`config.mk`:
```
export PLATFORM = asap7
export DESIGN_NAME = dummy_completion_monitor
export DESIGN_NICKNAME = d
export VERILOG_FILES = /design/src/rtl/dummy_completion_monitor.sv
export SDC_FILE = /design/constraint.sdc
export NUM_CORES = 1
export LEC_CHECK = 0
export ABC_AREA = 1
export BUFFER_PORTS_ARGS = -buffer_cell BUFx2_ASAP7_75t_R
export CAP_MARGIN = 20
export CORE_MARGIN = 1
export CORE_UTILIZATION = 50
export CORNER = TC
export DETAILED_ROUTE_END_ITERATION = 12
export HOLD_SLACK_MARGIN = 3.0
export PLACE_DENSITY_LB_ADDON = 0.2
export SYNTH_ARGS = -nofsm -noshare
export SYNTH_HDL_FRONTEND = slang
export SYNTH_SLANG_ARGS = --single-unit
```
`constraint.sdc`:
```
# times in ps, capacitances in fF
create_clock -name clk_i -period 590 [get_ports clk_i]
set_input_delay 29.5 -clock clk_i [delete_from_list [all_inputs] [get_ports clk_i]]
set_output_delay 29.5 -clock clk_i [all_outputs]
set_load 0.5 [all_outputs]
```
`src/rtl/dummy_completion_monitor.sv`:
```
// Completion checker for dummy IP instances: armed with a source mask, collects
// done pulses and reports a sticky pass, or a fail on timeout.
module dummy_completion_monitor #(
  parameter int NumSources    = 4,
  parameter int TimeoutCycles = 1000,
  parameter int CntWidth      = $clog2(TimeoutCycles + 1),
  parameter int IdxWidth      = (NumSources > 1) ? $clog2(NumSources) : 1
) (
  input  logic                  clk_i,
  input  logic                  rst_i,
  input  logic                  arm_valid_i,
  output logic                  arm_ready_o,
  input  logic [NumSources-1:0] arm_mask_i,
  input  logic [NumSources-1:0] done_i,
  input  logic                  clear_i,
  output logic                  pass_o,
  output logic                  fail_o,
  output logic [NumSources-1:0] pending_o,
  output logic                  missing_valid_o,
  output logic [IdxWidth-1:0]   first_missing_o,
  output logic [CntWidth-1:0]   elapsed_o
);

  typedef enum logic [1:0] {
    S_IDLE  = 2'd0,
    S_ARMED = 2'd1,
    S_PASS  = 2'd2,
    S_FAIL  = 2'd3
  } state_e;

  localparam logic [CntWidth-1:0] LastCnt = CntWidth'(TimeoutCycles - 1);

  state_e                r_state;
  state_e                w_state_next;
  logic [NumSources-1:0] r_pending;
  logic [NumSources-1:0] w_pending_next;
  logic [NumSources-1:0] w_pending_done;
  logic [CntWidth-1:0]   r_cnt;
  logic [CntWidth-1:0]   w_cnt_next;
  logic [IdxWidth-1:0]   w_first_missing;

  assign w_pending_done = r_pending & ~done_i;

  always_ff @(posedge clk_i) begin
    if (rst_i) begin
      r_state   <= S_IDLE;
      r_pending <= '0;
      r_cnt     <= '0;
    end else begin
      r_state   <= w_state_next;
      r_pending <= w_pending_next;
      r_cnt     <= w_cnt_next;
    end
  end

  always_comb begin
    w_state_next   = r_state;
    w_pending_next = r_pending;
    w_cnt_next     = r_cnt;
    unique case (r_state)
      S_IDLE: begin
        if (arm_valid_i) begin
          w_pending_next = arm_mask_i;
          w_cnt_next     = '0;
          w_state_next   = (arm_mask_i == '0) ? S_PASS : S_ARMED;
        end
      end
      S_ARMED: begin
        w_pending_next = w_pending_done;
        w_cnt_next     = r_cnt + CntWidth'(1);
        // Completion wins over a timeout landing in the same cycle.
        if (w_pending_done == '0) begin
          w_state_next = S_PASS;
        end else if (r_cnt == LastCnt) begin
          w_state_next = S_FAIL;
        end
      end
      S_PASS, S_FAIL: begin
        if (clear_i) begin
          w_state_next   = S_IDLE;
          w_pending_next = '0;
          w_cnt_next     = '0;
        end
      end
      default: w_state_next = S_IDLE;
    endcase
  end

  // Scan downward so the lowest set bit is the one left standing.
  always_comb begin
    w_first_missing = '0;
    for (int i = NumSources - 1; i >= 0; i--) begin
      if (r_pending[i]) begin
        w_first_missing = IdxWidth'(i);
      end
    end
  end

  assign arm_ready_o     = (r_state == S_IDLE);
  assign pass_o          = (r_state == S_PASS);
  assign fail_o          = (r_state == S_FAIL);
  assign pending_o       = r_pending;
  assign missing_valid_o = |r_pending;
  assign first_missing_o = w_first_missing;
  assign elapsed_o       = r_cnt;

endmodule

```
==> results.txt, run 1 <==
The count of nets left with antenna violations once routing finished came out at 0. Adding up every negative setup slack in the final design gives 0 ps. Among all flip-flop cells after synthesis, the most frequent one is DFFHQNx1. Of all flip-flops after synthesis, the portion carrying an async set or reset was 0%. The depth of the most critical reg-to-reg path is 6. The share of post-route cells with drive strength above 1 is 39.7%. Setup repair after global routing left no endpoint under its margin. 0 antenna diodes ended up in the layout.

In this run the deepest clock path goes through 2 buffers. The signal arrival time at the worst endpoint came out at 305 ps. The number of placement rows came out at 19. The worst-case headroom to the max-slew limit came out at 71.5%. The starting DRC count in detailed routing came out at 8.

The depth of the CTS H-tree is 1. The worst setup path is launched from a flip-flop. The count of cells along the worst hold path came out at 3.

The number of clock sinks is 16. The count of boundary I/O pins came out at 32. The final setup violation count came out at 0. In the layout the commonest cells are BUFx2 (35), INVx1 (20), DFFHQNx1 (16), NOR2x1 (15), AOI21x1 (11). The max capacitance violation total came out at 0.

After synthesis the netlist holds a flip-flop and latch count of 16. The worst setup path is captured at a flip-flop. The via count of the first global-routing pass is 1,109.

The number of fill cells came out at 167. Summed over all nets, the half-perimeter wirelength after detailed placement is 220 um. The number of cells produced by synthesis came out at 121. The routed length on M4 came out at 28 um. The number of nets produced by synthesis came out at 133. Traced cell by cell, the critical path runs through NAND2x2 > INVx5 > AOI21x1 > AO21x1 > INVx3 > AND3x2. The buffer cell driving the clock tree root is BUFx2. Signal routing reaches up to M5. Among all stages on the critical path, the largest delay is contributed by DFFHQNx1. Sequential cells burn 36.7% of the power. After detailed routing, the average wire length per cell comes to 1.33 um. The number of standard cells in the final layout excluding fillers is 194.

The largest incremental delay on the critical path came out at 83 ps. The maximum net fanout on the critical path is 9. The part of the power in the clock network is 14.5%. The reg-to-reg setup timing slack came out at 319 ps. Leaving out fill and tap cells, the most frequent cell in the layout is BUFx2. The register area share after synthesis came out at 31.9%. The number of detailed-route iterations in the first pass came out at 2.

For hold timing, the worst endpoint is pending_o[2]. The effective utilization at floorplan came out at 53.3%. At the worst endpoint, the required time is 623 ps.

The worst-case hold slack came out at 9.45 ps. Global routing used 6.42% of the available tracks across all layers. The count of final max-slew check failures came out at 0. Net switching is 40.3% of the power.

The area growth from synthesis to layout is 24.9%. The worst hold path begins at done_i[2]. Dividing the final minimum period by the clock period gives 46.0%. The class of the most critical hold timing path is in -> reg. TritonCTS built the clock tree. The die is 7.41 um wide. The clock-pin slew of the registers on the worst-case setup and hold paths came out at 30 ps. The startpoint identified for the worst register-to-register timing path is r_state[1]. The via count is 1,103.

The synthesized design spends more area on one cell type than any other, namely DFFHQNx1. The part of the total power dissipated in combinational logic is 48.8%. In the final design database the tool counted 169 nets. The cell area power density is 7090 nW/um^2. The total congestion overflow came out at 0.

The switching power came out at 0.0000521 W. The leakage dissipation came out at 15.2 nW. The type of the setup path with the least slack is reg -> reg. In the final routing, the length of wire on M2 measures 96 um.

The total die area came out at 54.8 um^2. The per-cell via count in the routed design came out at 5.69. The total CTS buffers is 3. The number of hold violations in the final report is 0. The transition time at the pin with the least slew margin came out at 91.2 ps.

The maximum clock skew at final layout is 3.29 ps. The total wire length after detailed routing came out at 258 um. The post-layout minimum cycle time is 271 ps. The top cell type's share of synthesized area came out at 31.9%. The number of remaining DRC errors is 0.

The number of distinct library cells after synthesis came out at 27. The endpoint of the lowest-slack register-to-register path is elapsed_o[5]. The global-route wire length before repair is 440 um. Summed over all nets, wire length on M3 after detailed routing comes to 114 um.

For this run, the number of Yosys warnings is 1. The combined area of all synthesized cells is 14.6 um^2. The die height came out at 7.41 um.

By area the synthesized netlist is led by DFFHQNx1 (32%), NOR2x1 (9.0%), AOI21x1 (8.8%). The largest vdd supply drop came out at 2940 uV. The fmax is 3680 MHz.

The maximum number of pins on one net before global-route repair came out at 10. The area of the core region came out at 27.4 um^2. The congestion estimate from routability-driven global placement came to 0.488.

The worst-skew pair later-pin latency came out at 44 ps. In this run the mean area of a mapped cell was 0.121 um^2. The number of placed instances, taps included came out at 189.

The internal portion of the total power is 0.0000772 W. The total chip power came out at 0.000129 W. The number of gates resized after CTS was 0. The run finished with clean final reports. The count of input and output buffers is 31.
final cells by class:
cell class	count	area (um^2)	area share (%)
Clock buffer	4	0.335	1.84
Multi-Input combinational cell	80	8.63	47.3
Timing Repair Buffer	32	2.33	12.8
Inverter	24	1.17	6.39
Tap cell	38	1.11	6.08
Sequential cell	16	4.67	25.6
worst max-delay path, delay by kind of cell, from the launching register on:
| kind | cells | cell delay, ps |
|---|---|---|
| compound gates | 2 | 87 |
| buf+inv | 2 | 34 |
| flops | 1 | 83 |
| simple gates | 2 | 53 |
power groups by stage:
stage	logic, W	registers [W]	clock network, W
after floorplan	0.0000497	0.0000484	0
after global placement	0.0000625	0.0000489	0
after detailed placement	0.0000633	0.0000491	0
after CTS	0.0000636	0.0000475	0.0000192
after global routing	0.0000666	0.0000479	0.0000201
final	0.0000631	0.0000474	0.0000188
how the worst max path moves through the flow:
stage / from / end / slack [ps] / cells past startpoint
floorplan: r_state[1] / elapsed_o[8] / 341 / 5
global placement: r_state[1] / elapsed_o[5] / 323 / 6
detailed placement: r_state[1] / elapsed_o[5] / 320 / 6
CTS: r_state[1] / elapsed_o[5] / 320 / 6
global route: r_state[1] / elapsed_o[5] / 310 / 6
finish: r_state[1] / elapsed_o[5] / 319 / 6
logic make-up after synthesis:
kind of cell	count (synthesis)	synth area share, %
flops	16	31.9
simple gates	49	34.6
buf+inv	25	8.98
compound gates	31	24.5
stage by stage:
stage,instance area (um^2),utilization [%],setup WS (ps)
floorplan,14.6,-,341
global placement,17.8,65.0,323
detailed placement,17.8,65.0,320
CTS,18.2,66.5,320
global route,18.2,66.5,310
finish,18.2,66.5,319
registers in the layout (all words and copies together) (netlist names):
name / cells
r_state: 2
elapsed_o: 10
pending_o: 4
Yosys cell counts, types with 3 or more instances:
library cell  count
AO21x1            3
INVx1            20
OAI21x1           4
AND2x2            5
NAND2x1          10
NOR2x1           15
OA21x2            5
DFFHQNx1         16
AOI21x1          11
NOR3x1            3
NOR2x2            3
metal layers:
layer / global-route usage (%) / vias to the layer above
M3: 12.1 / 60
M4: 2.71 / 21
M2: 13.3 / 562
M1: - / 460
M5: 3.67 / 0
M7: 0 / -
M6: 0 / 0
repair_timing:
action / 4_1_cts / 5_1_grt
hold buffers: 1 / 0
setup buffers: 0 / 0
endpoints found under the hold margin: 3 / 0
Power figures use the tool's default switching activity.
==> inputs of run 2 (changes only) <==
- CORE_UTILIZATION: 50 -> 47
- clock period: 590 -> 240 ps (I/O delays scaled with it)
==> run 2 against run 1 <==
  * Non-clock buffer count up 14
  * Critical endpoint is now elapsed_o[4]
  * Fmax is 17% higher
  * Clock skew up 1.1 ps
  * Largest power group unchanged
  * Final cell count increased by 8.2%
  * Highest routed layer unchanged
  * Clock power increased by 120%
  * Die area increased by 4.6%
  * Via count increased by 5.1%
  * Critical path depth increased by 1
  * Worst hold slack lost 3.3 ps
  * Global-route usage down 0.30 points
  * Utilization down 1.0 points
  * Largest cell class unchanged
  * Combinational power grew to 2.8 times the previous value
==> results.txt, run 2 (synthesized netlist as in run 1, its figures left out) <==
The library cell used most frequently in the layout, excluding fill and tap cells, is BUFx2. The element type at the critical path end is a flip-flop. The number of hold violations in the final report is 0 (unchanged). The final worst slack came out at 8.03 ps (-310 ps). The weighted congestion reported at the end of routability-driven placement came out at 0.489 (+0.27%). The number of remaining DRC errors is 0 (unchanged). The largest vdd supply drop was 7770 uV (+160%).

The area of the core region is 29.7 um^2 (+8.5%). The final setup violation count is 0 (unchanged). The worst-case hold slack came out at 6.13 ps (-3.32 ps). The count of final max-slew check failures came to 0 (unchanged).

The part of the power in the clock network is 12.2% (-2.3 points). The share of post-route cells with drive strength above 1 came out at 46.5% (+6.7 points). The switching part of the total came out at 39.1% (-1.2 points).

The total wire length after detailed routing was 266 um (+3.1%). The starting DRC count in detailed routing is 4 (-4). The required time reported for the critical path endpoint came out at 271 ps (-352 ps). The number of placement rows is 20 (+1).

The worst-case headroom to the max-slew limit came out at 79.7% (+8.2 points). The relative contribution of sequential cells to total power is 35.1% (-1.6 points). The number of nets in the finished design came to 183 (+8.3%). The synthesis-to-layout area growth is 33.3%.

The clock-pin slew of the registers on the worst-case setup and hold paths is 29 ps (about the same). In the layout the commonest cells are BUFx2 (42), INVx1 (20), NOR2x1 (14), DFFHQNx1 (14), AOI21x1 (11). The wire length per cell was 1.27 um (-4.8%).

The number of detailed-route iterations in the first pass is 2 (unchanged). The deepest clock path buffer count came out at 2 (unchanged). The total congestion overflow came to 0 (unchanged). In this run the clock root is driven by a BUFx2.

The type of element launching the critical path is a flip-flop. The number of nets with antenna violations after routing came out at 0 (unchanged). The count of antenna diodes in the layout is 0 (unchanged). The total die area is 57.4 um^2 (+4.6%).

The via count came out at 1,159 (+5.1%). The class of the most critical hold timing path is in -> reg. The internal power consumption is 0.000205 W (+170%). The flow ran to the end, and the final reports show no timing, DRC or antenna violations. The count of input and output buffers was 31 (unchanged). The signal arrival time at the worst endpoint is 263 ps (-42 ps). The per-cell via count in the routed design is 5.52 (-2.9%). The global-route total usage across every layer is 6.13% (-0.30 points). The post-cts gate resize count came out at 0 (unchanged). The HPWL after detailed placement is 233 um (+5.8%).

The leakage dissipation came out at 16.8 nW (+11%). The pre-CTS setup slack came out at 5.27 ps (-315 ps). The maximum net fanout on the critical path came out at 8 (-1). The transition time at the pin with the least slew margin was 64.9 ps (-26.2 ps).

The maximum number of pins on one net before global-route repair is 10 (unchanged). The cell area power density is 17,300 nW/um^2 (+140%). The reg-to-reg setup timing slack is 8 ps (-310 ps). The type of the setup path with the least slack is reg -> reg. The global-route wire length before repair is 469 um (+6.6%).

The die height was 7.58 um (+2.3%). The number of clock sinks was 16 (unchanged). The worst-skew pair later-pin latency is 44 ps (about the same).

The fmax is 4310 MHz (+17%). The depth of the CTS H-tree came out at 1 (unchanged). The final cycle utilization of the critical path came out at 96.7% (+51 points).

The max capacitance violation total is 0 (unchanged). The summed negative setup slack over all endpoints came to 0 ps (unchanged). The post-layout minimum cycle time came out at 232 ps (-39.5 ps).

The post-route core utilization came out at 65.5% (-1.0 points). The effective utilization at floorplan came to 49.1% (-4.2 points). The maximum clock skew at final layout came out at 4.43 ps (+1.13 ps). The switching power is 0.000132 W (+150%). The clock tree from TritonCTS is built. The part of the total power dissipated in combinational logic is 52.6% (+3.8 points). The via count of the first global-routing pass came to 1,184 (+6.8%). The number of flip-flops under the largest register name came out at 10 (unchanged). The count of boundary I/O pins was 32 (unchanged). The die width is 7.58 um (+2.3%).

The total CTS buffers is 3 (unchanged). The total chip power is 0.000337 W (+160%).
run 2: cell type report:
type	instances	area (um^2)
Sequential cell	16	4.69
Multi-Input combinational cell	80	8.69
Clock buffer	4	0.292
Inverter	24	1.17
Fill cell	180	10.3
Tap cell	40	1.17
Timing Repair Buffer	46	3.47
run 2: power by group through the flow:
stage | combinational (W) | sequential (W) | clock (W)
after floorplan | 0.000122 | 0.000121 | 0
after global placement | 0.000173 | 0.000122 | 0
after detailed placement | 0.000174 | 0.000122 | 0
after CTS | 0.000177 | 0.000119 | 0.0000421
after global routing | 0.000187 | 0.000120 | 0.0000442
final | 0.000177 | 0.000118 | 0.0000411
run 2: what timing repair did:
item | 4_1_cts | 5_1_grt
hold endpoints to repair | 3 | 0
setup endpoints to repair | 0 | 4
setup buffers | 0 | 1
hold buffers | 7 | 0
run 2: final timing paths:
path	startpoint	endpoint	cells after the start
min reg2reg	elapsed_o[8]	elapsed_o[9]	2
min	done_i[2]	pending_o[2]	4
max	r_state[1]	elapsed_o[4]	7
max reg2reg	r_state[1]	elapsed_o[4]	7
run 2: metal layers:
layer / track usage (%) / wire length (um)
M3: 12.0 / 128
M6: 0 / 0
M4: 2.42 / 17
M2: 12.7 / 103
M7: 0 / 0
M5: 2.91 / 16
run 2: through the flow:
| step | cell area (um^2) | cells |
|---|---|---|
| detailed placement | 18.6 | 198 |
| global route | 19.5 | 210 |
| global placement | 18.6 | 198 |
| floorplan | 14.7 | 121 |
| CTS | 19.4 | 209 |
| finish | 19.5 | 210 |
run 2: worst max-delay path, cell delays in order, from the launching register on:
cell and delay (ps):
DFFHQNx2 82, NAND2x2 30, INVx5 9, AOI21x1 14
BUFx3 28, AND2x2 27, NAND2x1 13, AOI211x1 16
==> inputs of run 3 (changes only) <==
- GPL_TIMING_DRIVEN: not set -> 0
==> run 3 against run 2 <==
  * Non-clock buffer count is the same
  * Worst hold slack better by 0.12 ps
  * Critical path depth unchanged
  * Largest cell class unchanged
  * Sequential power barely moved
  * Worst setup slack worse by 2.4 ps
  * Clock-buffer cell count unchanged
  * Power grew 3.4%
  * Final area increased by 0.90%
  * Clock skew is 0.80 ps lower
  * Final cell count unchanged
  * Global-route usage about the same
  * Wire length increased by 4.1%
==> results.txt, run 3 (synthesized netlist as in run 1, its figures left out) <==
Leaving out fill and tap cells, the most frequent cell in the layout is BUFx2. The via count is 1,149 (-0.86%). The number of nets with antenna violations after routing came out at 0 (unchanged).

The number of standard cells in the final layout excluding fillers is 210 (unchanged). The HPWL after detailed placement is 223 um (-4.1%). The number of flip-flops under the largest register name came out at 10 (unchanged). The cell area power density came out at 17,700 nW/um^2 (+2.5%). The wire length per cell is 1.32 um (+4.1%). The switching power came to 0.000136 W (+3.5%). The largest vdd supply drop was 7340 uV (-5.5%). The number of nets in the finished design came out at 183 (unchanged). The min-delay analysis places its worst path in the category in -> reg. The part of the total power dissipated in combinational logic is 53.1% (+0.5 points). The depth of the CTS H-tree is 1 (unchanged). The transition time at the pin with the least slew margin is 52.5 ps (-12.4 ps). The total CTS buffers came out at 3 (unchanged). The final setup violation count came out at 0 (unchanged). The area of placed instances came out at 18.1 um^2 (-2.5%). The final cycle utilization of the critical path is 97.7% (+1.0 points).

The share of post-route cells with drive strength above 1 is 47.6% (+1.2 points). The number of hold violations in the final report came out at 0 (unchanged). The maximum net fanout on the critical path is 7 (-1).

The switching part of the total is 39.1% (about the same). The wire length on M2 came out at 101 um (-1.9%). The count of input and output buffers came out at 31 (unchanged). The per-cell via count in the routed design is 5.47 (-0.86%).

The flow ran to the end, and the final reports show no timing, DRC or antenna violations. The maximum number of pins on one net before global-route repair is 10 (unchanged). The global-route total usage across every layer is 6.13% (+0.0094 points). The worst-skew pair later-pin latency came to 44 ps (about the same). The number of clock sinks came out at 16 (unchanged). The internal power consumption came out at 0.000212 W (+3.4%).

The relative contribution of sequential cells to total power is 33.7% (-1.4 points). The total die area was 57.4 um^2 (unchanged). The signal arrival time at the worst endpoint came to 265 ps (+3 ps).

The deepest clock path buffer count came out at 2 (unchanged). The total congestion overflow is 0 (unchanged). The count of final max-slew check failures came out at 0 (unchanged). The leakage dissipation came out at 17.0 nW (+1.1%). The worst-case headroom to the max-slew limit is 83.6% (+3.9 points). The count of antenna diodes in the layout is 0 (unchanged). The area of the core region is 29.7 um^2 (unchanged). The part of the power in the clock network came out at 13.2% (+1.0 points). The synthesis-to-layout area growth is 34.5%. The effective utilization at floorplan is 49.1% (unchanged).

The global-route wire length before repair came out at 463 um (-1.3%). The die height is 7.58 um (unchanged). The required time reported for the critical path endpoint is 271 ps (about the same).

The starting DRC count in detailed routing came out at 4 (unchanged). The clock-pin slew of the registers on the worst-case setup and hold paths is 30 ps (about the same). The routed length on M4 is 19 um (+12%).

The via count of the first global-routing pass came out at 1,160 (-2.0%). The length of routed M3 wiring is 138 um (+7.8%). The number of placement rows is 20 (unchanged). In this run the clock root is driven by a BUFx2. The number of placed instances, taps included is 192 (-3.0%).

The die width is 7.58 um (unchanged). The worst setup path is launched from a flip-flop. The total wire length after detailed routing came to 277 um (+4.1%). The number of remaining DRC errors came out at 0 (unchanged). In the layout the commonest cells are BUFx2 (41), INVx1 (19), DFFHQNx1 (14), NOR2x1 (13), AOI21x1 (11). The final cell area excluding filler cells is 19.7 um^2 (+0.90%). The post-layout minimum cycle time came to 234 ps (+2.43 ps). The critical path is of the reg -> reg type. The weighted congestion reported at the end of routability-driven placement is 0.472 (-3.6%). The max capacitance violation total is 0 (unchanged). The element type at the critical path end is a flip-flop. TritonCTS built the clock tree. The number of detailed-route iterations in the first pass is 2 (unchanged). The fmax is 4270 MHz (-1.0%). The maximum clock skew at final layout is 3.62 ps (-0.801 ps). The count of boundary I/O pins is 32 (unchanged).
==> run 3: changes by cell type in the layout (fill, tap and decap cells not counted) <==
cell / change
BUFx2: -1
BUFx3: -1
BUFx4f: +1
BUFx6f: +1
INVx1: -1
INVx2: +1
NOR2x1: -1
NOR2x2: +1
==> run 3: worst max-delay path, cell delays in order (launching register included) <==
cell and delay [ps]:
DFFHQNx2 80, NAND2x2 28, INVx5 13, AOI21x1 19, BUFx3 25, AND2x2 24, NAND2x1 14, AOI211x1 16
==> run 3: worst paths after layout <==
path	cells after the start	to	from	slack (ps)
worst max-delay path	7	elapsed_o[4]	r_state[1]	6
worst min-delay path	3	pending_o[3]	arm_mask_i[3]	6
worst max register to register	7	elapsed_o[4]	r_state[1]	6
worst min register to register	2	elapsed_o[9]	elapsed_o[8]	65
==> run 3: power groups by stage <==
stage | sequential, W | combinational (W) | clock [W]
floorplan | 0.000121 | 0.000122 | 0
global placement | 0.000122 | 0.000159 | 0
detailed placement | 0.000122 | 0.000161 | 0
CTS | 0.000119 | 0.000176 | 0.0000471
global route | 0.000118 | 0.000194 | 0.0000491
finish | 0.000117 | 0.000185 | 0.0000460
==> run 3: what timing repair did <==
action	4_1_cts	5_1_grt
hold buffers	7	0
endpoints found under the hold margin	3	0
setup buffers	4	3
pin swaps	3	0
endpoints found under the setup margin	10	6
gates resized for setup	2	0
==> run 3: through the flow <==
| step | total power (W) | hold WS, ps | setup slack [ps] | utilization [%] | setup TNS [ps] |
|---|---|---|---|---|---|
| after floorplan | 0.000243 | 4.79 | -4.46 | - | -4.46 |
| after global placement | 0.000281 | 28.6 | -21.5 | 60.9 | -87.1 |
| after detailed placement | 0.000283 | 30.4 | -24.0 | 60.9 | -104 |
| after CTS | 0.000342 | 4.96 | 3.52 | 65.2 | 0 |
| after global routing | 0.000361 | 3.47 | -0.931 | 66.1 | -0.931 |
| final | 0.000348 | 6.25 | 5.60 | 66.1 | 0 |
==> run 3: per-layer routing <==
layer  up-vias  part of all wire, %  track usage (%)
M1         488                    -                -
M2         579                   36             12.0
M3          59                   50             12.7
M4          23                  6.9             2.21
M5           0                  6.1             2.98
M6           0                    0                0
M7           -                    0                0
==> run 3: final cells by class <==
type / instances / area [um^2]
plain buffers: 1 / 0.146
clock buffers: 4 / 0.335
fillers: 178 / 10.1
inverters: 24 / 1.18
multi-input cells: 80 / 8.75
flip-flops and latches: 16 / 4.69
well taps: 40 / 1.17
repair buffers: 45 / 3.38
